--- src/rtl/perf_monitor_mc.sv ---
// perf_monitor_mc: in-order latency monitor for overlapping inferences.
// Every start pushes a timestamp. Every done pops the oldest one, and the
// block publishes last/min/max/sum/count statistics plus sticky errors.
module perf_monitor_mc #(
  parameter int DEPTH = 4,
  parameter int TS_W  = 32,
  parameter int LAT_W = 16,
  parameter int SUM_W = 32,
  parameter int CNT_W = 16,
  localparam int AW   = $clog2(DEPTH)
) (
  input  logic              clk,
  input  logic              rst,
  input  logic              start_inference,
  input  logic              inference_done,
  input  logic              clear_stats,
  output logic [TS_W-1:0]   total_cycles,
  output logic              lat_valid,
  output logic [LAT_W-1:0]  latency_cycles,
  output logic [LAT_W-1:0]  lat_min,
  output logic [LAT_W-1:0]  lat_max,
  output logic [SUM_W-1:0]  lat_sum,
  output logic [CNT_W-1:0]  done_count,
  output logic [AW:0]       outstanding,
  output logic              err_overflow,
  output logic              err_underflow
);

  localparam logic [AW:0] FULL_C = (AW+1)'(DEPTH);

  logic [TS_W-1:0]  cyc_q;
  logic [TS_W-1:0]  ts_mem [DEPTH];
  logic [AW-1:0]    rd_q, wr_q;
  logic [AW:0]      occ_q, occ_d;
  logic             pop, push;
  logic [TS_W-1:0]  lat_raw;
  logic [LAT_W-1:0] lat_clip;
  logic [SUM_W:0]   sum_ext;

  logic             lat_valid_q, err_ovf_q, err_unf_q;
  logic [LAT_W-1:0] lat_q, min_q, max_q;
  logic [SUM_W-1:0] sum_q;
  logic [CNT_W-1:0] cnt_q;

  // Pop decision, push-if-room (a same-cycle pop frees a slot), latency math
  always_comb begin
    pop      = inference_done && (occ_q != '0);
    push     = start_inference && ((occ_q != FULL_C) || pop);
    lat_raw  = cyc_q - ts_mem[rd_q];
    lat_clip = ((lat_raw >> LAT_W) != '0) ? '1 : lat_raw[LAT_W-1:0];
    sum_ext  = {1'b0, sum_q} + {{(SUM_W+1-LAT_W){1'b0}}, lat_clip};
    occ_d    = occ_q + (AW+1)'(push) - (AW+1)'(pop);
  end

  // Timestamp storage; contents need no reset because occupancy guards reads
  always_ff @(posedge clk) begin
    if (!rst && push) ts_mem[wr_q] <= cyc_q;
  end

  // Free-running counter and FIFO pointers
  always_ff @(posedge clk) begin
    if (rst) begin
      cyc_q <= '0;
      rd_q  <= '0;
      wr_q  <= '0;
      occ_q <= '0;
    end else begin
      cyc_q <= cyc_q + 1'b1;
      if (pop)  rd_q <= rd_q + 1'b1;
      if (push) wr_q <= wr_q + 1'b1;
      occ_q <= occ_d;
    end
  end

  // Statistics and sticky errors; clear discards a coincident sample
  always_ff @(posedge clk) begin
    if (rst || clear_stats) begin
      lat_valid_q <= 1'b0;
      lat_q       <= '0;
      min_q       <= '1;
      max_q       <= '0;
      sum_q       <= '0;
      cnt_q       <= '0;
      err_ovf_q   <= 1'b0;
      err_unf_q   <= 1'b0;
    end else begin
      lat_valid_q <= pop;
      if (start_inference && !push) err_ovf_q <= 1'b1;
      if (inference_done && !pop)   err_unf_q <= 1'b1;
      if (pop) begin
        lat_q <= lat_clip;
        if (lat_clip < min_q) min_q <= lat_clip;
        if (lat_clip > max_q) max_q <= lat_clip;
        sum_q <= sum_ext[SUM_W] ? '1 : sum_ext[SUM_W-1:0];
        if (cnt_q != '1) cnt_q <= cnt_q + 1'b1;
      end
    end
  end

  assign total_cycles   = cyc_q;
  assign lat_valid      = lat_valid_q;
  assign latency_cycles = lat_q;
  assign lat_min        = min_q;
  assign lat_max        = max_q;
  assign lat_sum        = sum_q;
  assign done_count     = cnt_q;
  assign outstanding    = occ_q;
  assign err_overflow   = err_ovf_q;
  assign err_underflow  = err_unf_q;

endmodule

--- config.mk ---
export PLATFORM = ihp-sg13g2
export DESIGN_NAME = perf_monitor_mc
export DESIGN_NICKNAME = d
export VERILOG_FILES = /design/src/rtl/perf_monitor_mc.sv
export SDC_FILE = /design/constraint.sdc
export NUM_CORES = 1
export LEC_CHECK = 0
export BUFFER_PORTS_ARGS = -buffer_cell sg13g2_buf_2
export CAP_MARGIN = 40
export CORE_MARGIN = 22
export CORE_UTILIZATION = 65
export DETAILED_ROUTE_END_ITERATION = 10
export PLACE_DENSITY_LB_ADDON = 0.2
export REMOVE_ABC_BUFFERS = 1
export SLEW_MARGIN = 20
export SYNTH_ARGS = -nofsm -noshare
export SYNTH_HDL_FRONTEND = slang
export SYNTH_SLANG_ARGS = --single-unit
--- constraint.sdc ---
create_clock -name clk -period 5.5 [get_ports clk]
set_input_delay 0.55 -clock clk [delete_from_list [all_inputs] [get_ports clk]]
set_output_delay 0.55 -clock clk [all_outputs]
set_load 0.02 [all_outputs]
---- Word-level counts from Yosys, hierarchy flattened ----
Memories as Yosys holds them, arrays and structs flattened. A register that Yosys moved wholly into a read port is not among the register bits.
Cells that the tools add are included.
cells by class
  divide/modulo/power cells ............... 0
  bitwise operators ....................... 0
  shift-type cells ........................ 0
  multiply operators ...................... 0
  multiplexer cells ....................... 6
  reduce and logical (&&, ||, !) cells .... 15
  eq/ne operators ......................... 2
  order comparisons ....................... 2
  $add $sub $neg .......................... 8
operators by type and width
  operator                                                         count
  32-bit by 16-bit adder with 33-bit output                        1
  32-bit by 1-bit adder with 32-bit output, second input constant  1
  32-bit two-way mux                                               1
  32-bit nonzero test                                              1
  32-bit subtractor                                                1
  16-bit by 1-bit adder with 16-bit output, second input constant  1
  16-bit greater-than comparator                                   1
  16-bit less-than comparator                                      1
  16-bit two-way mux                                               1
  16-bit != test, second input constant                            1
  2-bit AND reduction                                              3
  1-bit logical AND                                                5
  2-bit by 1-bit adder with 2-bit output, second input constant    2
  2-bit two-way mux                                                2
  3-bit by 1-bit adder with 3-bit output                           1
  1-bit zero test                                                  3
  3-bit != test, second input constant                             1
  3-bit nonzero test                                               1
  3-bit by 1-bit subtractor with 3-bit output                      1
  1-bit logical OR                                                 2
  1-bit two-way mux                                                2
word-level totals
  logic and storage cells ................. 46
  latch bits .............................. 0
  RAM bits ................................ 128
  memories kept ........................... 1
  memory bits (read-only) ................. 0
  register bits ........................... 138
  bits of input ports ..................... 5
memories
  memory  words  width  read ports  clocked after memory_dff  write ports  line  RTL
  ts_mem  4      32     1           1                         1            32    logic [TS_W-1:0] ts_mem [DEPTH];

---- Depth between registers and ports, before layout ----
Gate-level depths: netlist (run 1).
  depth in word-level cells ............... 7
  mapped depth ............................ 31
  depth with buffers taken out ............ 19

---- Worst setup path after synthesis (run 1) ----
Ideal clock, no wire load.
  path type ............................... register -> register
  from .................................... register (tool-made name)
  to ...................................... register sum_q[19] (netlist: lat_sum[19])
  arrival time ............................ 3.494 ns
  library setup time ...................... 0.125 ns
  period minus slack after synthesis ...... 3.619 ns
  setup slack ............................. 1.881 ns
  cell stages (with the launch flop) ...... 30
  path buffers ............................ 10
  cells stage by stage .................... dfrbpq_1 buf_16 buf_16 mux4_1 buf_8 xnor2_1 nor2b_2 a221oi_1 buf_2 nor3_2 nand3_1 a21o_1 a21oi_1 nand4_1 nor4_2 buf_8 nand3_1 buf_4 a221oi_1 buf_2 a21o_1 buf_4 a221oi_1 nand3b_1 o21ai_1 buf_8 a21o_1 buf_8 and4_1 nor3_1
RTL lines
  element               line  RTL
  to (signal assigned)  94    sum_q <= sum_ext[SUM_W] ? '1 : sum_ext[SUM_W-1:0];
  to (decl)             42    logic [SUM_W-1:0] sum_q;

==> results of run 1 <==
-- kinds of logic after synthesis --
| family | after synthesis |
|---|---|
| and+or+nand+nor | 837 |
| DFF | 268 |
| buffers and inverters | 311 |
| xor gates and xnor gates | 116 |
| other | 1 |
| AOI/OAI and AO/OA | 302 |
| muxes | 149 |
-- cells in the final DEF, fill, tap and decap left out, drive strengths merged --
cell / Yosys / routed
buf: 232 / 313
tiehi: 1 / 268
dfrbpq: 268 / 268
nor2: 225 / 225
nand2: 154 / 154
o21ai: 131 / 131
mux2: 118 / 118
a21oi: 105 / 105
nor3: 98 / 98
nand3: 85 / 85
xnor2: 84 / 84
inv: 79 / 80
and2: 50 / 50
nor2b: 41 / 41
nand4: 38 / 38
xor2: 32 / 32
nor4: 32 / 32
mux4: 31 / 31
nand2b: 29 / 29
a221oi: 28 / 28
or2: 25 / 25
a21o: 24 / 24
and3: 17 / 17
and4: 16 / 16
nand3b: 14 / 14
a22oi: 14 / 14
or3: 10 / 10
or4: 3 / 3
-- how the worst max path moves through the flow --
stage / startpoint / endpoint
3_3_place_gp: flip-flop / lat_max[5]
6_report: flip-flop / lat_sum[30]
5_1_grt: flip-flop / lat_sum[30]
4_1_cts: flip-flop / lat_max[2]
2_1_floorplan: flip-flop / lat_max[15]
3_5_place_dp: flip-flop / lat_max[2]
-- area by class of cell --
class | instances | area share [%]
clock inverters | 1 | 0.0309
flip-flops and latches | 268 | 37.2
clock buffers | 49 | 5.75
tie cells | 268 | 5.52
inverters | 79 | 1.22
multi-input cells | 1404 | 44.0
repair buffers | 264 | 6.23
-- state kept, by name, indices dropped and copies added (netlist names), 3 cells and up, named ones only --
signal and cells:
done_count 16, lat_max 16, lat_min 16, lat_sum 32
latency_cycles 16, outstanding 3, total_cycles 32, ts_mem 128
-- worst register-to-register path: stages, from the launching register on --
cell and delay (ps):
dfrbpq_2 310, buf_8 150, buf_1 160, mux4_1 330, a22oi_1 150, nand3_1 120
a221oi_1 310, a21oi_1 170, o21ai_1 320, and2_1 170, or4_1 130, nand4_1 140
nor4_2 310, buf_1 220, nand3_1 300, a22oi_1 260, nand3b_1 130, nor3_1 190
nor4_1 100, o21ai_1 290, buf_1 210, nand2_2 100, buf_1 160, and2_1 100
a221oi_1 110
-- per-stage QoR --
stage                     utilization, %  area [sq um]
after CTS                           74.5         35200
after global placement              70.2         33200
final                               74.6         35300
after detailed placement            70.2         33200
after floorplan                        -         31000
after global routing                74.6         35300
-- layer usage --
metal,vias up,wire length (um)
Metal1,7420,-
Metal2,6754,32900
Metal4,9,4090
Metal3,604,25700
Metal5,-,44
-- what timing repair did --
action / CTS / global route
setup buffers: 0 / 4
resized for setup: 0 / 1
endpoints found under the hold margin: 0 / 0
endpoints found under the setup margin: 0 / 25
-- where the power goes --
part	switching, uW	internal (uW)
registers	31.0	2690
clock network	593	1170
logic	478	326
==> flow_summary.ini, run 1 <==
[floorplanning]
rows = 57
core_sq_mm = 0.0473
die_h_um = 263
dieArea_sq_mm = 0.0694
start_util_pct = 66.2
die_x_um = 263
n_tap_cell = 0
ios = 139

[sta]
hold_viol_final = 0
fmax_mhz = 197
drv_slew = 0
period_minus_slack_ps = 5090
rsz0062_at_grt = no
timing.final.crit_share_pct = 92.5
finalClockSkew_ps = 9.91
setup_viol = 0
setup_ws_ps = 411
tightest_slew_ps = 979
hold-worst-slack_ps = 277
fin_setup_tns_ps = 0
max-slew-margin-rel_pct = 61.0
drv_fanout = 0

[clocking]
cts.sinks = 268
cts_hold_buf = 0
numCtsBuffers = 43
max-clock-path-buffers = 3
path_clk_slew_ps = 30
clock_latency_ps = 310
htreeDepth = 3
cts-root-buf = buf_8
cts_tree = done

[hold_path]
hold_class = reg2reg
min_from = err_underflow
holdPathEnd = err_underflow
min_path_cells = 2

[logic_synthesis]
synthFlopType = dfrbpq_1
synth_cells = 1984
synthXorXnorAreaFrac_pct = 5.38
synthDistinctLibCells = 37
synthTopCellsByCount = dfrbpq_1, nor2_1, buf_1
synth_most_common_cell = dfrbpq_1
synthSimpleGateAreaFrac_pct = 23.8
synth_comb_area_leader = simple AND/OR/NAND/NOR gates
ys_seq_area_share_pct = 41.9
synth_seq_cells = 268
yosysTopAreaCellShare_pct = 41.9
synth_compound_area_share_pct = 9.80
syn_area_sq_mm = 0.0313
avgSynthCellArea_sq_um = 15.8
synth_area_leaders = dfrbpq_1, mux2_1, nor2_1, xnor2_1, o21ai_1
post-synth-top-area-cell = dfrbpq_1
ys.warnings.count = 1
synth.area.mux_share_pct = 10.6

[worst_setup_path]
slowest_delay_ps = 330
path_buf_inv = 5
reg2reg_slack_ps = 410
end_kind = flip-flop
crit_arrival_ps = 5260
critPathTopFamily = simple AND/OR/NAND/NOR gates
reg2reg_to = lat_sum[30]
crit_fanout = 8
reg2reg_depth = 24
critical_path.cell_chain = buf_8 -> buf_1 -> mux4_1 -> a22oi_1 -> nand3_1 -> a221oi_1 -> a21oi_1 -> o21ai_1 -> and2_1 -> or4_1 -> nand4_1 -> nor4_2 -> buf_1 -> nand3_1 -> a22oi_1 -> nand3b_1 -> nor3_1 -> nor4_1 -> o21ai_1 -> buf_1 -> nand2_2 -> buf_1 -> and2_1 -> a221oi_1
required_ps = 5670
worstSetupStartpointType = flip-flop
cp.depth = 24
critPathKind = reg2reg
slowest_stage = mux4_1
path_common_cell = buf_1

[route]
drc = 0
vias_per_cell = 6.34
ant_nets = 0
wl_per_cell_um = 26.9
dr_total_vias = 14787
wirelength_um = 62700
drt-initial-drc-count = 986
first_pass_iters = 5

[cells_and_area]
final_nets = 2333
drive_above_1_share_pct = 9.64
num-fill-cells = 2093
diodes = 0
areaGrowthSynthToFinish_pct = 12.6
multi_input_area_sq_mm = 0.0155
seq_area_sq_mm = 0.0131
layout.cells.non_filler = 2333

[grt]
grt_max_degree = 9
grt_pass1_wl_um = 96800
grtUsagemetal4_pct = 0.364
grt_pass1_vias = 14190
use_metal3_pct = 16.7
overflow = 0
grtUsagemetal2_pct = 30.7
antenna_found_initial = 0
grtUsageTotal_pct = 11.6
top_usage_layer = Metal2

[flow_run]
drv_cap = 0

[placement]
place_ws_ps = 324
place_inst = 2279
gp_congestion = 0.520
port_buffers = 138
hpwl_um = 49900

[power_and_ir_drop]
total_power_uw = 5300
leakagePower_uw = 0.960
vdd_ir_drop_max_uv = 3350
cellPowerDensity_mw_per_mm2 = 150

[outcome]
status = finished, final reports clean
No activity file was read; power rests on OpenSTA's default activity.
==> inputs of run 2 (changes only) <==
==> constraint.sdc (replaced) <==
create_clock -name clk -period 6 [get_ports clk]
set_input_delay 0.6 -clock clk [delete_from_list [all_inputs] [get_ports clk]]
set_output_delay 0.6 -clock clk [all_outputs]
set_load 0.02 [all_outputs]
==> run 2 against run 1 <==
Via count up 0.68%. Sequential power down 8.1%. Worst setup slack worse by 10 ps. Hold slack about the same. Wire length up 0.97%. Core utilization down 0.21 points. Power down 8.4%. Critical path depth up 1. Clock power down 8%. Die area unchanged. Largest power group unchanged.
==> flow_summary.ini, run 2 (synthesis gave the netlist of run 1 again) <==
[worst_setup_path]
critPathKind = reg2reg
end_kind = flip-flop
critPathTopFamily = simple AND/OR/NAND/NOR gates
slowest_delay_ps = 420
required_ps = 6180
crit_fanout = 8
crit_arrival_ps = 5780
worstSetupStartpointType = flip-flop
reg2reg_slack_ps = 400
path_common_cell = buf_1
path_buf_inv = 6
slowest_stage = o21ai_1

[grt]
overflow = 0
grtUsagemetal4_pct = 0.627
grt_pass1_wl_um = 97100
grtUsagemetal2_pct = 30.8
antenna_found_initial = 0
top_usage_layer = Metal2
use_metal3_pct = 16.8
grt_max_degree = 9
grt_pass1_vias = 14125
grtUsageTotal_pct = 11.6

[route]
wirelength_um = 63300
first_pass_iters = 5
wl_per_cell_um = 27.3
drc = 0
ant_nets = 0
vias_per_cell = 6.41
drt-initial-drc-count = 1070
dr_total_vias = 14888

[floorplanning]
ios = 139
dieArea_sq_mm = 0.0694
start_util_pct = 66.2
die_h_um = 263
n_tap_cell = 0
rows = 57
core_sq_mm = 0.0473
die_x_um = 263

[sta]
period_minus_slack_ps = 5600
finalClockSkew_ps = 13.6
drv_fanout = 0
drv_slew = 0
rsz0062_at_grt = no
hold_viol_final = 0
tightest_slew_ps = 1030
fin_setup_tns_ps = 0
timing.final.crit_share_pct = 93.3
setup_viol = 0
max-slew-margin-rel_pct = 58.9
fmax_mhz = 179

[cells_and_area]
final_cell_mix = dfrbpq_1, tiehi, nor2_1
largest_register_ffs = 128
drive_above_1_share_pct = 9.56
seq_area_sq_mm = 0.0131
num-fill-cells = 2036
multi_input_area_sq_mm = 0.0155
final_nets = 2323
regMostFlops = ts_mem
areaGrowthSynthToFinish_pct = 12.3
diodes = 0

[clocking]
numCtsBuffers = 43
path_clk_slew_ps = 30
cts-root-buf = buf_8
cts_hold_buf = 0
post-cts-setup-buffers = 0
cts_repair_resize_count = 0
htreeDepth = 3
cts_tree = done
max-clock-path-buffers = 3
clock_latency_ps = 320
cts.sinks = 268

[hold_path]
hold_class = reg2reg

[power_and_ir_drop]
cellPowerDensity_mw_per_mm2 = 138
vdd_ir_drop_max_uv = 5190
leakagePower_uw = 0.972
total_power_uw = 4850

[placement]
port_buffers = 138
gp_congestion = 0.518
hpwl_um = 49800

[flow_run]
drv_cap = 0

[outcome]
status = finished, final reports clean
[run 2: where the power goes]
group          internal, uW  switching [uW]
sequential             2470            27.8
combinational           295             431
clock                  1080             552
total                  3840            1010
[run 2: worst register-to-register path: stages (launching register included)]
cell	delay, ps
dfrbpq_1	360
buf_2	250
buf_2	230
mux4_1	270
nand2_1	120
a221oi_1	270
and3_1	180
nand4_1	360
nand3_1	150
nand2_1	110
xnor2_1	130
or3_1	170
nor4_2	210
buf_1	200
buf_1	190
nand3_1	300
a22oi_1	270
nand3b_1	130
nor3_1	190
nor4_1	100
o21ai_1	420
a21oi_2	240
buf_1	150
buf_1	170
nor3_1	180
nor3_1	90
[run 2: final cells by class]
type                    count  share of cell area [%]
flip-flops and latches    268                    37.3
tie cells                 268                    5.53
clock buffers              49                    5.76
clock inverters             1                  0.0310
repair buffers            254                    5.97
inverters                  79                    1.22
multi-input cells        1404                    44.1
[run 2: worst paths after layout]
check,from,depth (start not counted),end
worst max register to register,flip-flop,25,lat_sum[5]
worst min register to register,err_overflow,2,err_overflow
worst max-delay path,flip-flop,25,lat_sum[5]
worst min-delay path,err_overflow,2,err_overflow
[run 2: per-stage QoR]
stage | instance area (sq um) | setup WS (ps) | util, % | instances | hold slack, ps
after floorplan | 31000 | 405 | - | 2019 | 262
after global placement | 33100 | 877 | 70.1 | 2273 | 271
after detailed placement | 33100 | 593 | 70.1 | 2273 | 273
after global routing | 35200 | 23.4 | 74.4 | 2323 | 300
after CTS | 35200 | 535 | 74.4 | 2323 | 281
final | 35200 | 401 | 74.4 | 2323 | 278
[run 2: metal layers]
layer	routed length (um)	vias up
Metal1	-	7398
Metal2	33000	6777
Metal3	25700	703
Metal4	4590	10
Metal5	39	-
==> inputs of run 3 (changes only) <==
--- a/config.mk
+++ b/config.mk
@@ -6,9 +6,10 @@
 export NUM_CORES = 1
 export LEC_CHECK = 0
 export BUFFER_PORTS_ARGS = -buffer_cell sg13g2_buf_2
-export CAP_MARGIN = 40
+export CAP_MARGIN = 0
 export CORE_MARGIN = 22
 export CORE_UTILIZATION = 65
+export CTS_BUF_LIST = sg13g2_buf_16
 export DETAILED_ROUTE_END_ITERATION = 10
 export PLACE_DENSITY_LB_ADDON = 0.2
 export REMOVE_ABC_BUFFERS = 1
==> run 3 against run 2 <==
Global-route usage up 0.080 points. Maximum frequency up 0.75%. Sequential power about the same. Worst setup slack better by 42 ps. Non-clock buffer count unchanged. Power up 2.8%. Flip-flop and latch count unchanged. Critical path type unchanged.
==> flow_summary.ini, run 3 (synthesis gave the netlist of run 1 again) <==
[sta]
drv_fanout = 0
tightest_slew_ps = 1020
drv_slew = 0
hold-worst-slack_ps = 277
max-slew-margin-rel_pct = 59.4
setup_viol = 0
finalClockSkew_ps = 7.31
setup_ws_ps = 443
fin_setup_tns_ps = 0
fmax_mhz = 180
rsz0062_at_grt = no
timing.final.crit_share_pct = 92.6
period_minus_slack_ps = 5560
hold_viol_final = 0

[cells_and_area]
areaGrowthSynthToFinish_pct = 12.9
final_area_sq_mm = 0.0354
final_cell_mix = dfrbpq_1, tiehi, nor2_1
largest_register_ffs = 128
layout.cells.non_filler = 2323
drive_above_1_share_pct = 9.56
diodes = 0
regMostFlops = ts_mem
final_nets = 2323

[worst_setup_path]
crit_arrival_ps = 5690
critPathKind = reg2reg
required_ps = 6140
end_kind = flip-flop
worstSetupStartpointType = flip-flop
reg2reg_slack_ps = 440
reg2reg_depth = 25
reg2reg_to = lat_sum[5]
crit_fanout = 8

[clocking]
htreeDepth = 3
cts_tree = done
post-cts-setup-buffers = 0
cts_repair_resize_count = 0
max-clock-path-buffers = 3
path_clk_slew_ps = 30
cts_hold_buf = 0
numCtsBuffers = 43
cts-root-buf = buf_16
clock_latency_ps = 270
cts.sinks = 268

[route]
drc = 0
wirelength_um = 63700
wl_metal4_um = 4620
dr_total_vias = 14961
drt-initial-drc-count = 1224
wl_per_cell_um = 27.4
first_pass_iters = 5
wl_metal3_um = 25800
ant_nets = 0
vias_per_cell = 6.44
wl_metal2_um = 33200

[placement]
hpwl_um = 49800
place_ws_ps = 593
place_inst = 2273
gp_congestion = 0.518
port_buffers = 138
place_area_sq_mm = 0.0331

[hold_path]
min_from = err_overflow
holdPathEnd = err_overflow
hold_class = reg2reg
min_path_cells = 2

[grt]
grt_pass1_wl_um = 97600
overflow = 0
antenna_found_initial = 0
grt_pass1_vias = 14131
grtUsageTotal_pct = 11.7
grt_max_degree = 9

[floorplanning]
die_x_um = 263
rows = 57
dieArea_sq_mm = 0.0694
n_tap_cell = 0
core_sq_mm = 0.0473
ios = 139
die_h_um = 263
start_util_pct = 66.2

[power_and_ir_drop]
vdd_ir_drop_max_uv = 5650
leakagePower_uw = 0.967
cellPowerDensity_mw_per_mm2 = 141

[outcome]
status = finished, final reports clean

[flow_run]
drv_cap = 0
[run 3: critical path, cell delays in order, from the launching register on]
cell	delay, ps
dfrbpq_1	360
buf_2	250
buf_2	230
mux4_1	270
nand2_1	120
a221oi_1	260
and3_1	180
nand4_1	370
nand3_1	150
nand2_1	110
xnor2_1	130
or3_1	170
nor4_2	190
buf_1	190
buf_1	190
nand3_1	300
a22oi_1	270
nand3_1	130
nor3_1	190
nor4_1	100
o21ai_1	410
a21oi_2	230
buf_1	150
buf_1	160
nor3_1	190
nor3_1	90
[run 3: how the worst max path moves through the flow]
stage	depth (start not counted)	slack, ps	startpoint	end
floorplan	19	410	flip-flop	lat_max[15]
global placement	25	880	flip-flop	lat_sum[0]
detailed placement	25	590	flip-flop	lat_sum[6]
CTS	25	550	flip-flop	lat_sum[5]
global route	25	50	flip-flop	lat_sum[5]
finish	25	440	flip-flop	lat_sum[5]
[run 3: final cells by class]
type	count	area, sq um
clock inverter	1	10.9
fill	2014	11900
timing repair buffer	254	2100
tie	268	1950
clock buffer	49	2220
inverter	79	430
multi-input combinational	1404	15500
sequential	268	13100
[run 3: metrics by stage]
step,total power (uW),util (%)
2_1_floorplan,3050,-
3_3_place_gp,3200,70.1
3_5_place_dp,3230,70.1
4_1_cts,4970,74.8
5_1_grt,5120,74.8
6_report,4980,74.8
[run 3: where the power goes]
group | total (uW) | internal [uW] | switching [uW]
Sequential | 2500 | 2470 | 27.6
Clock | 1760 | 1190 | 566
Combinational | 733 | 295 | 437
[run 3: layer usage]
layer | GRT usage (%) | vias up | part of all wire, %
Metal2 | 31.2 | 6815 | 52
Metal5 | 0 | - | 0.049
Metal1 | - | 7406 | -
Metal4 | 0.634 | 6 | 7.3
Metal3 | 16.7 | 734 | 41
